[src/rtl/nibble_pkg.sv]
// nibble_pkg: shared types and widths for the nibble serializer and assembler
package nibble_pkg;
  localparam int BYTE_W = 8;
  localparam int NIBBLE_W = 4;
  typedef enum logic [1:0] {EMPTY, FIRST, SECOND} ser_state_e;
endpackage

[src/rtl/byte_nibble_serializer.sv]
// byte_nibble_serializer: splits each val/rdy byte into two val/rdy nibbles, LO_FIRST picks order
module byte_nibble_serializer
  import nibble_pkg::*;
#(
  parameter bit LO_FIRST = 1'b1
) (
  input  logic                clk,
  input  logic                reset_n,
  input  logic                in_val,
  output logic                in_rdy,
  input  logic [BYTE_W-1:0]   in_msg,
  output logic                out_val,
  input  logic                out_rdy,
  output logic [NIBBLE_W-1:0] out_msg,
  output logic                out_last
);
  ser_state_e state, state_nx;
  logic [BYTE_W-1:0] data;
  always_ff @(posedge clk) begin
    if (!reset_n) begin
      state <= EMPTY;
      data <= '0;
    end else begin
      state <= state_nx;
      if (in_val && in_rdy) data <= in_msg;
    end
  end
  always_comb begin
    in_rdy = (state == EMPTY) || (state == SECOND && out_rdy);
    out_val = state != EMPTY;
    out_last = state == SECOND;
    out_msg = (state == EMPTY) ? '0 :
              (((state == FIRST) == LO_FIRST) ? data[3:0] : data[7:4]);
    state_nx = (state == EMPTY) ? (in_val ? FIRST : EMPTY) :
               (state == FIRST) ? (out_rdy ? SECOND : FIRST) :
               (out_rdy ? (in_val ? FIRST : EMPTY) : SECOND);
  end
endmodule

[config.mk]
export PLATFORM = ihp-sg13g2
export DESIGN_NAME = byte_nibble_serializer
export DESIGN_NICKNAME = d
export VERILOG_FILES = /design/src/rtl/nibble_pkg.sv /design/src/rtl/byte_nibble_serializer.sv
export SDC_FILE = /design/constraint.sdc
export NUM_CORES = 1
export LEC_CHECK = 0
export BUFFER_PORTS_ARGS = -buffer_cell sg13g2_buf_2
export CAP_MARGIN = 15
export CORE_AREA = 25 25 88 91
export CTS_BUF_LIST = sg13g2_buf_4 sg13g2_buf_8
export DETAILED_ROUTE_END_ITERATION = 10
export DIE_AREA = 0 0 113 116
export GPL_TIMING_DRIVEN = 0
export SYNTH_ARGS = -nofsm -noshare
export SYNTH_HDL_FRONTEND = slang
export SYNTH_SLANG_ARGS = --single-unit
export TNS_END_PERCENT = 100
[constraint.sdc]
create_clock -name clk -period 1 [get_ports clk]
set_input_delay 0.2 -clock clk [delete_from_list [all_inputs] [get_ports clk]]
set_output_delay 0.2 -clock clk [all_outputs]
set_load 0.05 [all_outputs]
==> results.cfg <==
[final_layout]
drive_gt1_share_pct = 31.4
final_common_cell = and2_1
mostFrequentLayoutCells = and2_1 (17), buf_2 (13), tiehi (10)
nets = 116
stdcell_count = 102
n_antenna_cell = 0
n_fill_cell = 266
area_growth_pct = 44.4

[sta]
drv_slew = 0
period_minus_slack_ns = 0.996
skew_ns = 0.00170
finalSetupViolCount = 0
min_period_over_period_pct = 99.6
hold_violations = 0
rsz0062_at_grt = true
tightest_slew_ns = 0.158
drv_fanout = 0
whs_ns = 0.260
fmax_ghz = 1.00
slew_headroom_pct = 93.7

[critical_path]
critPathKind = reg -> out
setup.worst_path.start_class = flop
crit_start = state[1]$_SDFF_PP0_
cp.required_ns = 0.80
reg2reg_depth = 4
critPathMaxFanout = 8
crit_path_end = out_msg[1]
r2r-end = data[1]$_SDFFE_PN0P_
crit_path_end_kind = output pin
r2r-start = state[1]$_SDFF_PP0_
cp.arrival_ns = 0.80
reg2reg_slack_ns = 0.18

[die]
die_y_um = 116
die-area_mm2 = 0.0131
pin_count = 19
dieWidth_um = 113
nWellTaps = 0
start_util_pct = 26.0
core_mm2 = 0.00401
rows = 17

[clock_tree]
clkSinkCount = 10
cts_buffers = 3
clk_pin_slew_ns = 0.04
htreeDepth = 1
cts_buffer_depth = 2
cts_root_buf = buf_4
clock_latency_ns = 0.16
cts_tree = done

[place]
io_buffers = 18
dp_hpwl_mm = 1.90
place_congestion = 0.483
place_inst = 94

[yosys]
synth_cells = 63
synth-seq-area-share_pct = 47.0
synth_warnings = 1
yosys.area.top_type_share_pct = 47.0
synth_area_per_cell_um2 = 16.5
synth_area_mm2 = 0.00104
synth_cell_types = 15
synth_seq_cells = 10
synth_top_cells_by_area = dfrbpq_1 (47%), and2_1 (15%), mux2_1 (14%)
synth_top_area_cell = dfrbpq_1

[drt]
drtAntennaViolNets = 0
via_per_inst = 5.08
metal3_length_um = 890
first_iter_violations = 58
drtPass1Iterations = 4
wl_metal2_mm = 1.31
totalWireLength_mm = 2.43
via_count = 518
drc = 0
top_layer_used = Metal4
wl_per_cell_um = 23.8
wl_metal4_um = 225

[power]
p_leak_nw = 166
ir_drop_v = 0.0134
cellPowerDensity_mw_per_mm2 = 625
totalPowerFinal_w = 0.000939

[status]
status = complete, no violations

[global_routing]
overflow = 0
grt_pass1_wl_mm = 3.64
antenna_found_initial = 0
grt_max_degree = 9
grtUsageTotal_pct = 2.72
grt_pass1_vias = 533

[job]
cap_viol_max_count = 0

[hold_path]
hold_class = in -> reg
-- power breakdown --
part | switching, W | internal [W]
clock network | 0.0000806 | 0.000110
registers | 0.00000961 | 0.000574
logic | 0.0000760 | 0.0000893
-- state kept, by name (all words and copies together) (netlist names) --
signal	flops
state	2
data	8
-- per-stage QoR --
stage / TNS [ns] / setup slack (ns) / cell area, um^2 / util, %
floorplan: 0 / 0.0718 / 1110 / -
global placement: 0 / 0.0344 / 1270 / 31.7
detailed placement: -0.899 / -0.110 / 1300 / 32.4
CTS: 0 / 0.000278 / 1440 / 35.9
global route: -0.0885 / -0.0373 / 1500 / 37.5
finish: 0 / 0.00351 / 1500 / 37.5
-- how the worst min path moves through the flow --
stage / from / slack, ns / cells past startpoint / to
2_1_floorplan: out_rdy / 0.32 / 2 / state[1]$_SDFF_PP0_
5_1_grt: out_rdy / 0.27 / 3 / state[0]$_SDFF_PN0_
3_3_place_gp: state[1]$_SDFF_PP0_ / 0.37 / 3 / state[1]$_SDFF_PP0_
4_1_cts: out_rdy / 0.25 / 3 / state[1]$_SDFF_PP0_
6_report: out_rdy / 0.26 / 3 / state[1]$_SDFF_PP0_
3_5_place_dp: data[2]$_SDFFE_PN0P_ / 0.37 / 2 / data[2]$_SDFFE_PN0P_
-- cell usage after synthesis --
library cell and instances:
o21ai_1 6, nand2_1 8, inv_1 1, and2_1 17, nor2_1 2, buf_8 1, a21oi_1 1, dfrbpq_1 10
mux2_1 8, or2_1 1, nor2b_1 3, buf_1 2, nor2b_2 1, nor3_2 1, tiehi 1
-- worst max-delay path: stages, from the launching register on --
cell      delay, ns
dfrbpq_2       0.20
buf_8          0.08
buf_16         0.07
o21ai_1        0.12
buf_4          0.16
-- layout make-up --
cell class	count	area (um^2)	area share (%)
Multi-Input combinational cell	48	508	33.8
Tie cell	10	72.6	4.83
Sequential cell	10	494	32.8
Clock buffer	3	43.5	2.90
Buffer	2	30.8	2.05
Inverter	1	5.44	0.362
Timing Repair Buffer	28	350	23.3
-- routing by layer --
layer   vias up  global-route usage, %
Metal1      281                      -
Metal2      218                   7.28
Metal3       19                   3.47
Metal4        0                  0.563
Metal5        -                      0
-- cells by family (layout without fill, tap and decap cells) --
kind of cell	after synthesis	after routing	share of synthesized area, %
other cells	1	10	0.697
buf+inv	4	34	4.18
compound gates	7	7	6.10
mux	8	8	13.9
simple gates	33	33	28.0
flops	10	10	47.0
-- what timing repair did --
item                       4_1_cts  5_1_grt
setup endpoints to repair       15       14
pin swaps                        1        5
hold endpoints to repair         0        0
setup buffers                    5        1
resized for setup               13        8
hold buffers                     0        0
Power figures use the tool's default switching activity.
